===== src/rtl/bram_row_streamer_if.sv =====
// Row stream from bram_row_streamer to a host/DMA sink: one BRAM row per
// valid/ready handshake, tagged with its source row address.
interface bram_row_streamer_if #(
  parameter int PE_COUNT   = 4,
  parameter int DATA_WIDTH = 32,
  parameter int ADDR_WIDTH = 11
);
  logic                           m_valid;
  logic                           m_ready;
  logic [PE_COUNT*DATA_WIDTH-1:0] m_data;
  logic [ADDR_WIDTH-1:0]          m_addr;
  logic                           m_last;

  modport master (output m_valid, m_data, m_addr, m_last, input m_ready);
  modport slave  (input m_valid, m_data, m_addr, m_last, output m_ready);
endinterface


===== src/rtl/bram_row_streamer.sv =====
// Sweeps a contiguous (wrapping) range of result-BRAM rows through port B and
// streams each row out with backpressure, issuing reads only against free buffer credit.
//
// state | meaning
// IDLE  | waiting for start; no reads outstanding
// ISSUE | issuing row reads while buffer credit allows
// DRAIN | all reads issued; waiting for the last row to be accepted
module bram_row_streamer #(
  parameter int PE_COUNT   = 4,
  parameter int DATA_WIDTH = 32,
  parameter int BRAM_DEPTH = 2048,
  parameter int ADDR_WIDTH = $clog2(BRAM_DEPTH),
  parameter int RD_LATENCY = 2,
  parameter int FIFO_DEPTH = 4
) (
  input  logic                           clk,
  input  logic                           rst,
  input  logic                           start,
  input  logic [ADDR_WIDTH-1:0]          start_addr,
  input  logic [ADDR_WIDTH:0]            row_count,
  output logic                           busy,
  output logic                           done,
  output logic                           start_ignored,
  output logic [ADDR_WIDTH-1:0]          bram_addr,
  output logic                           bram_en,
  input  logic [PE_COUNT*DATA_WIDTH-1:0] bram_dout,
  bram_row_streamer_if.master            strm
);

  localparam int DW = PE_COUNT * DATA_WIDTH;
  localparam int CW = $clog2(FIFO_DEPTH + 1);
  localparam int PW = (FIFO_DEPTH > 1) ? $clog2(FIFO_DEPTH) : 1;

  if (FIFO_DEPTH < RD_LATENCY + 1) begin : g_bad_fifo
    $error("bram_row_streamer: FIFO_DEPTH must be >= RD_LATENCY+1");
  end
  if (RD_LATENCY < 1 || RD_LATENCY > 4) begin : g_bad_lat
    $error("bram_row_streamer: RD_LATENCY must be 1..4");
  end
  if (BRAM_DEPTH < 2 || (BRAM_DEPTH & (BRAM_DEPTH - 1)) != 0) begin : g_bad_depth
    $error("bram_row_streamer: BRAM_DEPTH must be a power of two >= 2");
  end

  typedef enum logic [1:0] {IDLE, ISSUE, DRAIN} state_t;

  state_t                state, state_nxt;
  logic [ADDR_WIDTH-1:0] next_addr;
  logic [ADDR_WIDTH:0]   issue_left;
  logic [ADDR_WIDTH:0]   rc_clamped;
  // occ counts rows issued but not yet accepted (in flight + buffered)
  logic [CW-1:0]         occ;
  logic [CW-1:0]         fifo_cnt;
  logic [PW-1:0]         wr_ptr, rd_ptr;

  logic [RD_LATENCY-1:0] tag_vld;
  logic [ADDR_WIDTH-1:0] tag_addr [RD_LATENCY];
  logic                  tag_last [RD_LATENCY];

  logic [DW-1:0]         mem_data [FIFO_DEPTH];
  logic [ADDR_WIDTH-1:0] mem_addr [FIFO_DEPTH];
  logic                  mem_last [FIFO_DEPTH];

  logic issue, start_go, start_zero, start_ign, finish;
  logic push, pop, fifo_ne, head_last;

  function automatic logic [PW-1:0] ptr_inc(input logic [PW-1:0] p);
    return (p == PW'(FIFO_DEPTH - 1)) ? '0 : p + 1'b1;
  endfunction

  assign rc_clamped = (row_count > (ADDR_WIDTH+1)'(BRAM_DEPTH)) ?
                      (ADDR_WIDTH+1)'(BRAM_DEPTH) : row_count;

  assign fifo_ne   = (fifo_cnt != '0);
  assign head_last = mem_last[rd_ptr];
  assign pop       = fifo_ne & strm.m_ready;
  assign push      = tag_vld[RD_LATENCY-1];

  always_ff @(posedge clk) begin
    if (rst) state <= IDLE;
    else     state <= state_nxt;
  end

  always_comb begin
    state_nxt  = state;
    issue      = 1'b0;
    start_go   = 1'b0;
    start_zero = 1'b0;
    start_ign  = 1'b0;
    finish     = 1'b0;
    case (state)
      IDLE: begin
        if (start) begin
          if (row_count == '0) begin
            start_zero = 1'b1;
          end else begin
            start_go  = 1'b1;
            state_nxt = ISSUE;
          end
        end
      end
      ISSUE: begin
        start_ign = start;
        issue     = (occ < CW'(FIFO_DEPTH));
        if (issue && issue_left == (ADDR_WIDTH+1)'(1)) state_nxt = DRAIN;
      end
      DRAIN: begin
        start_ign = start;
        if (pop && head_last) begin
          finish    = 1'b1;
          state_nxt = IDLE;
        end
      end
      default: state_nxt = IDLE;
    endcase
  end

  always_ff @(posedge clk) begin
    if (rst) begin
      next_addr     <= '0;
      issue_left    <= '0;
      occ           <= '0;
      fifo_cnt      <= '0;
      wr_ptr        <= '0;
      rd_ptr        <= '0;
      tag_vld       <= '0;
      done          <= 1'b0;
      start_ignored <= 1'b0;
    end else begin
      done          <= start_zero | finish;
      start_ignored <= start_ign;
      if (start_go) begin
        next_addr  <= start_addr;
        issue_left <= rc_clamped;
      end else if (issue) begin
        next_addr  <= next_addr + 1'b1;
        issue_left <= issue_left - 1'b1;
      end
      occ      <= occ + CW'(issue) - CW'(pop);
      fifo_cnt <= fifo_cnt + CW'(push) - CW'(pop);
      if (push) wr_ptr <= ptr_inc(wr_ptr);
      if (pop)  rd_ptr <= ptr_inc(rd_ptr);
      tag_vld[0] <= issue;
      for (int i = 1; i < RD_LATENCY; i++) tag_vld[i] <= tag_vld[i-1];
    end
  end

  // Tag payload and buffer storage need no reset: qualified by tag_vld / fifo_cnt.
  always_ff @(posedge clk) begin
    tag_addr[0] <= next_addr;
    tag_last[0] <= (issue_left == (ADDR_WIDTH+1)'(1));
    for (int i = 1; i < RD_LATENCY; i++) begin
      tag_addr[i] <= tag_addr[i-1];
      tag_last[i] <= tag_last[i-1];
    end
    if (push) begin
      mem_data[wr_ptr] <= bram_dout;
      mem_addr[wr_ptr] <= tag_addr[RD_LATENCY-1];
      mem_last[wr_ptr] <= tag_last[RD_LATENCY-1];
    end
  end

  assign busy      = (state != IDLE);
  assign bram_en   = issue;
  assign bram_addr = next_addr;

  assign strm.m_valid = fifo_ne;
  assign strm.m_data  = fifo_ne ? mem_data[rd_ptr] : '0;
  assign strm.m_addr  = fifo_ne ? mem_addr[rd_ptr] : '0;
  assign strm.m_last  = fifo_ne & head_last;

endmodule

===== src/flat_wrapper.sv =====
// flat-port wrapper written by rule: the top's interface ports become plain ports
module bram_row_streamer_flat 
#(
  parameter int PE_COUNT   = 4,
  parameter int DATA_WIDTH = 32,
  parameter int BRAM_DEPTH = 2048,
  parameter int ADDR_WIDTH = $clog2(BRAM_DEPTH),
  parameter int RD_LATENCY = 2,
  parameter int FIFO_DEPTH = 4
)
  (clk, rst, start, start_addr, row_count, busy, done, start_ignored, bram_addr, bram_en, bram_dout, strm_m_valid, strm_m_data, strm_m_addr, strm_m_last, strm_m_ready);
  bram_row_streamer_if #(.PE_COUNT(PE_COUNT), .DATA_WIDTH(DATA_WIDTH), .ADDR_WIDTH(ADDR_WIDTH)) strm_i ();
  input  logic clk;
  input  logic rst;
  input  logic start;
  input  logic [ADDR_WIDTH-1:0] start_addr;
  input  logic [ADDR_WIDTH:0] row_count;
  output logic busy;
  output logic done;
  output logic start_ignored;
  output logic [ADDR_WIDTH-1:0] bram_addr;
  output logic bram_en;
  input  logic [PE_COUNT*DATA_WIDTH-1:0] bram_dout;
  output wire logic [$bits(strm_i.m_valid)-1:0] strm_m_valid;
  output wire logic [$bits(strm_i.m_data)-1:0] strm_m_data;
  output wire logic [$bits(strm_i.m_addr)-1:0] strm_m_addr;
  output wire logic [$bits(strm_i.m_last)-1:0] strm_m_last;
  input wire logic [$bits(strm_i.m_ready)-1:0] strm_m_ready;
  assign strm_m_valid = strm_i.m_valid;
  assign strm_m_data = strm_i.m_data;
  assign strm_m_addr = strm_i.m_addr;
  assign strm_m_last = strm_i.m_last;
  assign strm_i.m_ready = strm_m_ready;
  bram_row_streamer #(.PE_COUNT(PE_COUNT), .DATA_WIDTH(DATA_WIDTH), .BRAM_DEPTH(BRAM_DEPTH), .ADDR_WIDTH(ADDR_WIDTH), .RD_LATENCY(RD_LATENCY), .FIFO_DEPTH(FIFO_DEPTH)) u_core (.clk(clk), .rst(rst), .start(start), .start_addr(start_addr), .row_count(row_count), .busy(busy), .done(done), .start_ignored(start_ignored), .bram_addr(bram_addr), .bram_en(bram_en), .bram_dout(bram_dout), .strm(strm_i));
endmodule

===== config.mk =====
export PLATFORM = asap7
export DESIGN_NAME = bram_row_streamer_flat
export DESIGN_NICKNAME = d
export VERILOG_FILES = /design/src/rtl/bram_row_streamer_if.sv /design/src/rtl/bram_row_streamer.sv /design/src/flat_wrapper.sv
export SDC_FILE = /design/constraint.sdc
export NUM_CORES = 1
export LEC_CHECK = 0
export BUFFER_PORTS_ARGS = -buffer_cell BUFx2_ASAP7_75t_R
export CAP_MARGIN = 20
export CORE_MARGIN = 2
export CORE_UTILIZATION = 40
export CORNER = TC
export DETAILED_ROUTE_END_ITERATION = 8
export GPL_TIMING_DRIVEN = 0
export HOLD_SLACK_MARGIN = 8.0
export MAX_ROUTING_LAYER = M5
export PLACE_DENSITY = 0.58
export SYNTH_ARGS = -nofsm -noshare
export SYNTH_HDL_FRONTEND = slang
export SYNTH_SLANG_ARGS = --single-unit

===== constraint.sdc =====
# times in ps, capacitances in fF
create_clock -name clk -period 420 [get_ports clk]
set_input_delay 84 -clock clk [delete_from_list [all_inputs] [get_ports clk]]
set_output_delay 84 -clock clk [all_outputs]
set_load 0.5 [all_outputs]

; Word level (Yosys, flattened, before mapping)
; Memory sizes are Yosys's and may differ from the RTL's. A register that Yosys moved wholly into a read port is not among the register bits.
; Cells that the tools add are included.
[totals]
out_inout_bits = 156
mem_count = 5
regBits = 39
latchBits = 0
wordCells = 79
ram_bits = 584
inputBits = 155
mem_bits_ro = 0
[op_classes]
div = 0
n_shift = 0
n_bitwise = 4
n_eq_ne = 9
n_addsub = 8
mul = 0
n_reduce_logical = 10
n_mux = 31
order_cmp = 2
[memory_table]
columns = memory, depth, width, read_ports, rd_ports_with_merged_regs, write_ports, line_no
row1 = u_core.mem_data, 4, 128, 1, 1, 1, bram_row_streamer.sv:59  ; logic [DW-1:0] mem_data [FIFO_DEPTH];
row2 = u_core.mem_addr, 4, 11, 1, 1, 1, bram_row_streamer.sv:60  ; logic [ADDR_WIDTH-1:0] mem_addr [FIFO_DEPTH];
row3 = u_core.tag_addr, 2, 11, 2, 0, 2, bram_row_streamer.sv:56  ; logic [ADDR_WIDTH-1:0] tag_addr [RD_LATENCY];
row4 = u_core.mem_last, 4, 1, 1, 1, 1, bram_row_streamer.sv:61  ; logic mem_last [FIFO_DEPTH];
row5 = u_core.tag_last, 2, 1, 2, 0, 2, bram_row_streamer.sv:57  ; logic tag_last [RD_LATENCY];
[op_table]
columns = operator, n
row1 = 128-bit 2-to-1 mux, 1
row2 = 12-bit 2-to-1 mux, 3
row3 = 11-bit 2-to-1 mux, 3
row4 = 2-bit 2-to-1 mux, 12
row5 = "12-bit by 1-bit equality test with 1-bit output, second input constant", 1
row6 = "12-bit greater-than comparator, second input constant", 1
row7 = 12-bit logical NOT, 1
row8 = "12-bit by 1-bit subtractor with 12-bit output, second input constant", 1
row9 = "11-bit by 1-bit adder with 11-bit output, second input constant", 1
row10 = 1-bit 2-to-1 mux, 11
row11 = 3-bit by 1-bit adder with 3-bit output, 2
row12 = "2-bit equality test, second input constant", 3
row13 = 2-bit case mux with 3 select lines, 1
row14 = 3-bit by 1-bit subtractor with 3-bit output, 2
row15 = "2-bit by 1-bit adder with 2-bit output, second input constant", 2
row16 = "2-bit by 1-bit inequality test with 1-bit output, second input constant", 2
row17 = "2-bit inequality test, second input constant", 2
row18 = 4-bit AND reduction, 1
row19 = 2-bit nonzero test, 2
row20 = 2-bit OR reduction, 2
row21 = "3-bit less-than comparator, second input constant", 1
row22 = 3-bit nonzero test, 1
row23 = 1-bit bitwise AND, 2
row24 = "2-bit by 1-bit equality test with 1-bit output, second input constant", 1
row25 = 4 further kinds, 5

; Depth between registers and ports, before layout
; Gate-level depths: netlist of run 1.
[logic_depth]
word_depth = 6
depth_mapped = 10
ltp_nobuf = 8

; Least setup slack after synthesis of run 1
; No wires, ideal clock.
[synth_path]
path_type = register -> register
from = register u_core.occ[2]
to = register u_core.occ[2]
period_less_slack_ps = 333.0
required_time_ps = 402.9
arrival_time_ps = 315.9
setup_ps = 17.1
stages_incl_launch_ff = 10
path_buffers = 1
slack_ps = 87.0
path_cell_list = DFFHQNx1 > INVx1 > OR3x1 > BUFx3 > XNOR2x2 > OR2x2 > FAx1 > XNOR2x2 > XNOR2x2 > AND2x2
[synth_between]
elab_chain_cells = 4
[synth_lines]
columns = item, line_no
row1 = start: declaration, bram_row_streamer.sv:51  ; logic [CW-1:0] occ;
row2 = start signal: assignment, bram_row_streamer.sv:138  ; occ <= occ + CW'(issue) - CW'(pop);
row3 = 3-bit less-than comparator, bram_row_streamer.sv:103  ; issue = (occ < CW'(FIFO_DEPTH));
row4 = 1-bit 2-to-1 mux, bram_row_streamer.sv:90  ; case (state)
row5 = 3-bit by 1-bit adder with 3-bit output (*), bram_row_streamer.sv:138
row6 = 3-bit by 1-bit subtractor with 3-bit output (*), bram_row_streamer.sv:138
; Mark *: on every way between the ends. The rest lies on a longest branch, timed or not.
; A chain may end at the register's enable or synchronous reset.

==> results.md, run 1 <==
* Row count at about 120
* Yosys warning total at 1
* Pin count of the biggest net entering global routing at 24
* Final Instance Area at between 400 and 500 um^2
* H-tree depth at 2
* Setup CP Type: reg -> out
* Post-Synthesis Cell Area at approximately 400 um^2
* HPWL after DPL at 7491 um
* Port Buffers at just over 300
* Worst Setup EP: strm_m_data[49]
* Worst hold path type: in -> reg
* # IOs at ~310
* Worst EP required at about 340 ps
* Area Overhead vs Synth at 16.45%
* Iteration-0 DRC Markers at ~680
* Final ANT Viol Nets at 0
* Final Cycle Share at 103.5%
* FF-to-FF path depth at 9
* PD cells at between 10000 and 15000 nW/um^2
* CTS tree: built
* Seq cells post-synth at 625
* # diodes at 0
* Setup WS post-layout at -14.58 ps
* VDD IR max at between 0.004 and 0.005 V
* CTS Buf Count at 37
* Asr flop ratio synth at 0%
* Synth Instances at about 3.2k
* Yosys top cell area share at between 40% and 50%
* Fmax at 2.301 GHz
* Worst hold slack at roughly 15 ps
* Failing checks: negative setup slack
* Top cells by count, synth: DFFHQNx1 (625), AO21x1 (528), INVx1 (324)
* Sequential share of the synthesized area at 44.94%
* Core area at 1003 um^2
* DP Cell Count at roughly 3.8k
* First-pass GRT wire length at roughly 16000 um
* Setup crit start kind: register
* Syn_area_per_cell at 0.1267 um^2
* Gpl congestion at between 0.6 and 0.7
* Area of the die at about 1300 um^2
* Clk Latency, worst-skew pair at approximately 98 ps
* Fillers at between 5k and 6k
* DRT Pass-1 Iters at 4
* Initial Util at about two fifths
* Tmin final at between 400 and 500 ps
* Count leader, synth: DFFHQNx1
* Arr. time, crit path at 351 ps
* CP max FO at 11
* Clk_skew at approximately 12 ps
* Register clock-pin slew on the reported worst setup and hold paths at 17 ps
* Synth top area cells: DFFHQNx1 (45%), AO21x1 (11%), OA211x2 (8.3%)
* Synth area leader: DFFHQNx1
* Fin. Hold Viols at 0
* R2R setup slack at about 69 ps
* Post-Syn Nets at ~3.4k
* Post-Layout Cell Count at around 4.0k
* Residual DRC count at 0
* Vias/cell at roughly 7.2
* Chip width at roughly 36 um
* Vias in the first global route at 26.13k
* Clock Tree Buf Depth at 3
* Leakage at just under 0.5 uW
* Library cells used by synthesis at 35
* Status: finished, violations left
* Worst rel slew slack at about three quarters
* Placement Cell Area at 436.6 um^2
* Clock sink total at about 630
* Final nets at ~3.8k
* Root Buffer: BUFx8
* Worst-Margin Slew at ~81 ps
* Final Max Tran Viols at 0
* Fraction of layout cells with a size suffix above 1 at a little over two fifths
* Gr ovfl total at 0
* RSZ-0062 raised after global routing: true
* FF-to-FF End: u_core.occ[2]
* Final setup violating endpoints at approximately 130
* Nature of the critical path endpoint: output pin
* Total wire length at ~11000 um
* Maxcap violations at 0
* Total number of vias at 28.85k
* Reg2reg start: u_core.fifo_cnt[0]
* Die height at ~36 um
* Total track usage at around an eighth
* Dominant synthesized flop cell: DFFHQNx1
* DR WL/cell at 2.697 um
-- area by class of cell --
cell class | instances | area [um^2] | share of cell area [%]
plain buffers | 242 | 26.77 | 5.668
clock buffers | 57 | 15.15 | 3.207
clock inverters | 8 | 1.021 | 0.2161
inverters | 327 | 14.42 | 3.053
multi-input cells | 2007 | 191.1 | 40.46
flip-flops and latches | 625 | 182.3 | 38.59
well taps | 293 | 8.544 | 1.809
repair buffers | 437 | 33.05 | 6.998
-- registers in the layout, summed over array words and instances (netlist names), 2 cells and up, named ones only --
| name | count |
|---|---|
| u_core.fifo_cnt | 3 |
| u_core.state | 2 |
| u_core.mem_data | 512 |
| u_core.mem_addr | 44 |
| u_core.wr_ptr | 2 |
| u_core.tag_addr | 22 |
| u_core.bram_addr | 11 |
| u_core.tag_last | 2 |
| u_core.occ | 3 |
| u_core.tag_vld | 2 |
| u_core.mem_last | 4 |
| u_core.rd_ptr | 2 |
| u_core.issue_left | 12 |
-- cell families (layout without fill, tap and decap cells) --
kind of cell | Yosys count | count (layout) | synth area share [%]
AO/OA/AOI/OAI | 1039 | 1039 | 25.51
AND/OR/NAND/NOR | 942 | 942 | 20.49
flip-flops | 625 | 625 | 44.94
buffers and inverters | 569 | 1071 | 8.009
XOR/XNOR | 24 | 24 | 0.9527
adder cells (fa/ha/maj) | 2 | 2 | 0.1007
-- per-stage QoR --
stage	power (uW)	TNS, ps	setup WS (ps)	utilization (%)
after floorplan	4189	0	86.97	-
after global placement	4767	0	17.24	43.53
after detailed placement	4766	0	16.64	43.53
after CTS	6242	-2342	-20.00	46.48
after global routing	6494	-2901	-27.06	47.09
final	6292	-1085	-14.58	47.09
-- routing by layer --
metal / vias up / wire [um] / global-route usage (%)
M7: - / 0 / -
M6: 0 / 0 / -
M5: 0 / 447 / 2.413
M4: 259 / 773 / 2.469
M3: 1215 / 4954 / 19.22
M2: 15960 / 4600 / 23.36
M1: 11420 / - / -
-- power by group --
part | leakage (uW) | switching, uW | internal (uW) | total (uW)
clock network | 0.0245 | 651 | 766 | 1420
logic | 0.332 | 949 | 1360 | 2310
registers | 0.140 | 250 | 2320 | 2570
total | 0.497 | 1850 | 4440 | 6290
-- worst min path at each step --
stage                                    to  cells after the start  slack (ps)                  start
global route         u_core.mem_data[3][41]                      2           8          bram_dout[41]
detailed placement   u_core.tag_addr[0][15]                      1          43  u_core.tag_addr[0][4]
finish               u_core.mem_data[3][46]                      2          15          bram_dout[46]
floorplan            u_core.tag_addr[0][11]                      1          42  u_core.tag_addr[0][0]
global placement     u_core.tag_addr[0][15]                      1          43  u_core.tag_addr[0][4]
CTS                 u_core.mem_data[1][126]                      2           8         bram_dout[126]
-- layout by cell type (no fill, tap or decap), types with 3 or more instances in the layout --
master and count:
OR5x1 3, BUFx4f 24, NAND2x1 309, OR3x1 14
INVx1 322, OA21x2 183, OR4x1 4, XNOR2x2 19
INVx2 4, AOI21x1 25, AND3x1 17, BUFx10 5
BUFx16f 34, BUFx12f 32, BUFx24 3, BUFx3 81
AND4x1 6, OA211x2 287, DFFHQNx1 624, AO32x1 6
INVx3 4, BUFx8 5, AND2x2 304, XOR2x2 4
NOR2x1 270, AOI211x1 3, BUFx6f 32, OR2x2 6
BUFx2 520, AO21x1 528
-- what timing repair did --
action | in CTS | in global routing
setup buffers | 3 | 10
hold buffers | 107 | 3
cloned | 1 | 4
gates resized for setup | 191 | 105
setup endpoints to repair | 142 | 140
endpoints found under the hold margin | 264 | 4
pin swaps | 11 | 3
-- critical path, stage by stage (launching register included) --
cell	delay, ps
DFFHQNx1	62
BUFx6f	29
BUFx12f	26
BUFx12f	29
NAND2x1	9
OA211x2	35
OA21x2	25
BUFx2	19
Note: power is estimated with default switching activity, not from simulation.
==> run 2: changes to the inputs <==
CORE_MARGIN = 1   (was 2)
==> run 2 against run 1 <==
Against the previous run: the flow still finishes with violations (negative setup slack); cell count decreased by 0.45%; hold slack improved by 0.17 ps; routed wire length decreased by 2.5%; highest routed layer unchanged; flip-flop and latch count unchanged; non-clock buffer count decreased by 19; critical path type unchanged; first-iteration DRC count decreased by 18%; maximum frequency increased by 1.6%; clock power increased by 6%.
==> results.md, run 2 (synthesis results as in run 1) <==
* Status: finished, violations left
* Failing checks: negative setup slack
* Initial Util at between 40% and 50%
* Final ANT Viol Nets at 0
* Vias/cell at a little over 7
* Reg area at approximately 180 um^2
* Iteration-0 DRC Markers at ~550
* Worst rel slew slack at between 70 and 80%
* Total wire length at 10510 um
* Reg power frac at slightly above 40%
* DRT Pass-1 Iters at 4
* CP cell instances: BUFx6f -> BUFx16f -> BUFx12f -> NAND2x1 -> OA211x2 -> OA21x2 -> BUFx3
* Core area at approximately 1000 um^2
* Final Max Tran Viols at 0
* Die height at around 34 um
* Setup WS post-layout at -7.697 ps
* CP top delay family: buffers and inverters
* WHS Path Cells at 2
* Arr. time, crit path at 344 ps
* H-tree depth at 2
* FF-to-FF path depth at 9
* Max reg flops at 512
* Clock Power Share at 23.5%
* Total track usage at 13.88%
* CP max FO at 8
* Most common cell after layout, fill and taps aside: DFFHQNx1
* Register clock-pin slew on the reported worst setup and hold paths at ~18 ps
* CP bufs+invs at 4
* Hold endpoint: u_core.mem_data[1][111]
* Final Cycle Share at 101.8%
* Fillers at 5297
* Fmax at ~2.3 GHz
* M3 Routed Length at roughly 4900 um
* Tmin final at roughly 430 ps
* Crit-path max cell delay at 58 ps
* Fin Setup TNS at -289.9 ps
* Residual DRC count at 0
* Final setup violating endpoints at 86
* Wire length on M2 at between 4000 and 5000 um
* Chip width at 33.84 um
* HPWL after DPL at ~7100 um
* Min-delay src: bram_dout[111]
* Maxcap violations at 0
* Clk_skew at between 10 and 15 ps
* Worst hold path type: in -> reg
* Row count at 117
* Clock Tree Buf Depth at 3
* Switching power at 1845 uW
* R2R setup slack at 69 ps
* Sw frac at 28.92%
* Clk Latency, worst-skew pair at 97 ps
* Slowest CP cell: DFFHQNx1
* Root Buffer: BUFx8
* Largest reg by FF count: u_core.mem_data
* Gpl congestion at ~0.6
* CTS Buf Count at 37
* Fraction of layout cells with a size suffix above 1 at between 40% and 50%
* Highest routing layer actually used: M5
* Final nets at approximately 3.8k
* PD cells at 13460 nW/um^2
* Routed wl M4 at around 740 um
* Gate power share at approximately 36%
* RSZ-0062 raised after global routing: true
* Most frequent cells in the layout: DFFHQNx1 (624), AO21x1 (528), BUFx2 (476), INVx1 (323), AND2x2 (304)
* # IOs at 311
* Pin count of the biggest net entering global routing at 25
* DR WL/cell at 2.642 um
* Leakage at ~0.50 uW
* Setup crit start kind: register
* Gr ovfl total at 0
* FF-to-FF End: u_core.occ[2]
* Pint at 4533 uW
* # diodes at 0
* Setup CP Type: reg -> out
* Multi-input logic area at 191.6 um^2
* Biggest regs: u_core.mem_data x512, u_core.mem_addr x44, u_core.tag_addr x22
* First-pass GRT wire length at 15270 um
* Vias in the first global route at approximately 26k
* Area of the die at 1145 um^2
* Port Buffers at 309
* Worst-Margin Slew at a little under 80 ps
* Area Overhead vs Synth at 16.84%
* CTS tree: built
* Pre-CTS WS at approximately 26 ps
* Clock sink total at 625
* Nature of the critical path endpoint: output pin
* Worst EP required at roughly 340 ps
* Fin. Hold Viols at 0
* VDD IR max at 0.005849 V
* Total number of vias at just under 30k
* Reg2reg start: u_core.fifo_cnt[1]
run 2: cell count changes in the layout (fill, tap and decap cells not counted), sizes merged:
cell,change
BUF,-18
INV,+1
CKINVDC,-1
run 2: cell type report:
cell class / count / share of cell area (%)
inverters: 327 / 3.031
repair buffers: 418 / 7.135
plain buffers: 242 / 5.492
clock buffers: 58 / 3.474
flip-flops and latches: 625 / 38.46
well taps: 293 / 1.803
multi-input cells: 2007 / 40.44
clock inverters: 8 / 0.1661
run 2: metal layers:
| layer | track usage, % | vias to the layer above |
|---|---|---|
| M7 | - | - |
| M6 | - | 0 |
| M5 | 2.364 | 0 |
| M4 | 2.286 | 244 |
| M3 | 20.72 | 1315 |
| M2 | 26.76 | 15880 |
| M1 | - | 11380 |
run 2: per-stage QoR:
stage / util [%] / total power (uW) / cell area, um^2 / cells / hold WS [ps]
3_3_place_gp: 43.46 / 4748 / 436.6 / 3803 / 42.76
3_5_place_dp: 43.46 / 4748 / 436.6 / 3803 / 42.69
5_1_grt: 47.16 / 6579 / 473.9 / 3978 / 8.064
4_1_cts: 46.78 / 6373 / 470.0 / 3953 / 8.033
2_1_floorplan: - / 4189 / 405.6 / 3201 / 42.40
6_report: 47.16 / 6378 / 473.9 / 3978 / 15.18
run 2: worst register-to-register path, stage delays in order (launching register included):
cell	delay, ps
DFFHQNx2	72
NAND3x2	17
BUFx3	31
NAND2x1	30
XNOR2x2	43
OR2x2	27
FAx1	26
XNOR2x2	41
XNOR2x2	28
AND2x2	19
run 2: worst max-delay path by stage:
| stage | end | slack (ps) | depth (start not counted) |
|---|---|---|---|
| after global routing | strm_m_data[54] | -23 | 7 |
| final | strm_m_data[60] | -8 | 7 |
| after global placement | strm_m_data[81] | 23 | 5 |
| after detailed placement | strm_m_data[81] | 26 | 5 |
| after CTS | strm_m_data[76] | -15 | 6 |
| after floorplan | u_core.occ[2] | 87 | 9 |
run 2: timing repair:
action                                  CTS  global route
cloned                                   11             2
pin swaps                                13            24
endpoints found under the setup margin  141           140
setup buffers                             5             1
hold endpoints to repair                160            33
hold buffers                             68            22
resized for setup                       289            51
run 2: power groups by stage:
stage	sequential, uW	clock (uW)	combinational [uW]
floorplan	2610	0	1580
global placement	2630	0	2120
detailed placement	2630	0	2120
CTS	2570	1510	2290
global route	2580	1560	2440
finish	2570	1500	2310
==> run 3: changes to the inputs <==
MAX_ROUTING_LAYER = not set   (was M5)
==> run 3 against run 2 <==
Against the previous run: the run still ends with negative setup slack unresolved; power grew 0.50%; flip-flop and latch count unchanged; critical endpoint is now strm_m_data[108]; critical path type unchanged; first-iteration DRC count shrank 8.7%.
==> results.md, run 3 (synthesis results as in run 1) <==
* DP Cell Count at 3803
* Worst hold slack at 13.57 ps
* RSZ-0062 raised after global routing: true
* Register clock-pin slew on the reported worst setup and hold paths at a little under 20 ps
* Final nets at approximately 3.8k
* Vias/cell at approximately 7.3
* Final ANT Viol Nets at 0
* Worst EP required at about 340 ps
* # diodes at 0
* Residual DRC count at 0
* Clk Latency, worst-skew pair at around 97 ps
* Gpl congestion at approximately 0.55
* CTS tree: built
* DRT Pass-1 Iters at 4
* Nature of the critical path endpoint: output pin
* Failing checks: negative setup slack
* Clock Tree Buf Depth at 3
* Area of the die at about 1100 um^2
* Setup crit start kind: register
* Pre-CTS WS at between 20 and 30 ps
* Final setup violating endpoints at around 110
* Max reg flops at just over 500
* Leakage at ~0.50 uW
* PD cells at ~14000 nW/um^2
* Maxcap violations at 0
* Final Max Tran Viols at 0
* Setup CP Type: reg -> out
* First-pass GRT wire length at approximately 15000 um
* Status: finished, violations left
* Pin count of the biggest net entering global routing at 25
* Post-Layout Cell Count at 3987
* R2R setup slack at 68 ps
* Tmin final at 429.0 ps
* Total number of vias at slightly below 30k
* CTS Buf Count at 37
* Total track usage at between 10% and 20%
* # IOs at about 310
* FF-to-FF End: u_core.occ[2]
* Final Instance Area at 474.5 um^2
* DR WL/cell at ~2.6 um
* Chip width at 33.84 um
* H-tree depth at 2
* Fillers at 5267
* HPWL after DPL at approximately 7100 um
* Worst Setup EP: strm_m_data[108]
* Iteration-0 DRC Markers at 505
* Clk_skew at 10.71 ps
* Row count at approximately 120
* Initial Util at ~40%
* Most common cell after layout, fill and taps aside: DFFHQNx1
* Total wire length at roughly 11000 um
* Final Cycle Share at 102.1%
* Worst rel slew slack at between 70% and 80%
* Placement Cell Area at around 440 um^2
* Largest reg by FF count: u_core.mem_data
* Biggest regs: u_core.mem_data x512, u_core.mem_addr x44, u_core.tag_addr x22
* Fin. Hold Viols at 0
* CP max FO at 10
* Setup WS post-layout at -8.972 ps
* Gr ovfl total at 0
* Most frequent cells in the layout: DFFHQNx1 (624), AO21x1 (528), BUFx2 (472), INVx1 (323), NAND2x1 (309)
* Vias in the first global route at about 26k
* Arr. time, crit path at around 340 ps
* Port Buffers at slightly above 300
* Worst-Margin Slew at approximately 78 ps
* Area Overhead vs Synth at 17.00%
* Worst hold path type: in -> reg
* Clock sink total at 625
* Total power draw at 6410 uW
* Reg2reg start: u_core.fifo_cnt[1]
* Core area at between 1000 and 1500 um^2
* VDD IR max at ~0.006 V
* Fraction of layout cells with a size suffix above 1 at between 40% and 50%
* FF-to-FF path depth at 9
* Root Buffer: BUFx8
* Fmax at between 2 and 2.5 GHz
* Die height at between 30 and 40 um
[run 3: metrics by stage]
step                setup TNS (ps)  util [%]
global placement                 0     43.46
floorplan                        0         -
global route                 -2367     47.23
finish                      -588.9     47.23
CTS                          -1201     46.67
detailed placement               0     43.46
[run 3: critical path, cell delays in order (launching register included)]
cell and delay (ps):
DFFHQNx1 68, INVx2 21, BUFx12f 24, BUFx3 23, BUFx4f 22, OA211x2 39
OA21x2 25, BUFx2 19
[run 3: where the power goes]
group / leakage (uW) / total, uW / internal (uW) / switching [uW]
Sequential: 0.140 / 2560 / 2320 / 249
Combinational: 0.338 / 2350 / 1400 / 946
Clock: 0.0267 / 1500 / 842 / 654
[run 3: repair_timing]
item / 4_1_cts / 5_1_grt
gates resized for setup: 283 / 63
cloned: 10 / 8
hold buffers: 67 / 17
hold endpoints to repair: 156 / 27
pin swaps: 14 / 10
setup buffers: 5 / 12
endpoints found under the setup margin: 141 / 141
[run 3: routing by layer]
layer / share of wire (%) / routed length, um / track usage, %
M7: 0 / 0 / 0
M6: 0 / 0 / 0
M5: 3.4 / 359 / 2.433
M4: 7.7 / 806 / 2.389
M3: 46 / 4813 / 20.63
M2: 43 / 4548 / 26.65
[run 3: worst min-delay path by stage]
| stage | to | slack [ps] | startpoint | cells after the start |
|---|---|---|---|---|
| 2_1_floorplan | u_core.tag_addr[0][11] | 42 | u_core.tag_addr[0][0] | 1 |
| 3_3_place_gp | u_core.tag_addr[0][11] | 43 | u_core.tag_addr[0][0] | 1 |
| 3_5_place_dp | u_core.tag_addr[0][17] | 43 | u_core.tag_addr[0][6] | 1 |
| 4_1_cts | u_core.mem_data[3][48] | 8 | bram_dout[48] | 2 |
| 5_1_grt | u_core.mem_data[3][59] | 8 | bram_dout[59] | 2 |
| 6_report | u_core.mem_data[0][6] | 14 | bram_dout[6] | 2 |
[run 3: area by class of cell]
class / instances / area, um^2 / area share [%]
Clock inverter: 8 / 0.7873 / 0.1659
Sequential cell: 625 / 182.3 / 38.41
Inverter: 327 / 14.36 / 3.026
Clock buffer: 58 / 16.46 / 3.469
Timing Repair Buffer: 428 / 34.92 / 7.359
Buffer: 241 / 26.11 / 5.503
Multi-Input combinational cell: 2007 / 191.1 / 40.27
Tap cell: 293 / 8.544 / 1.800
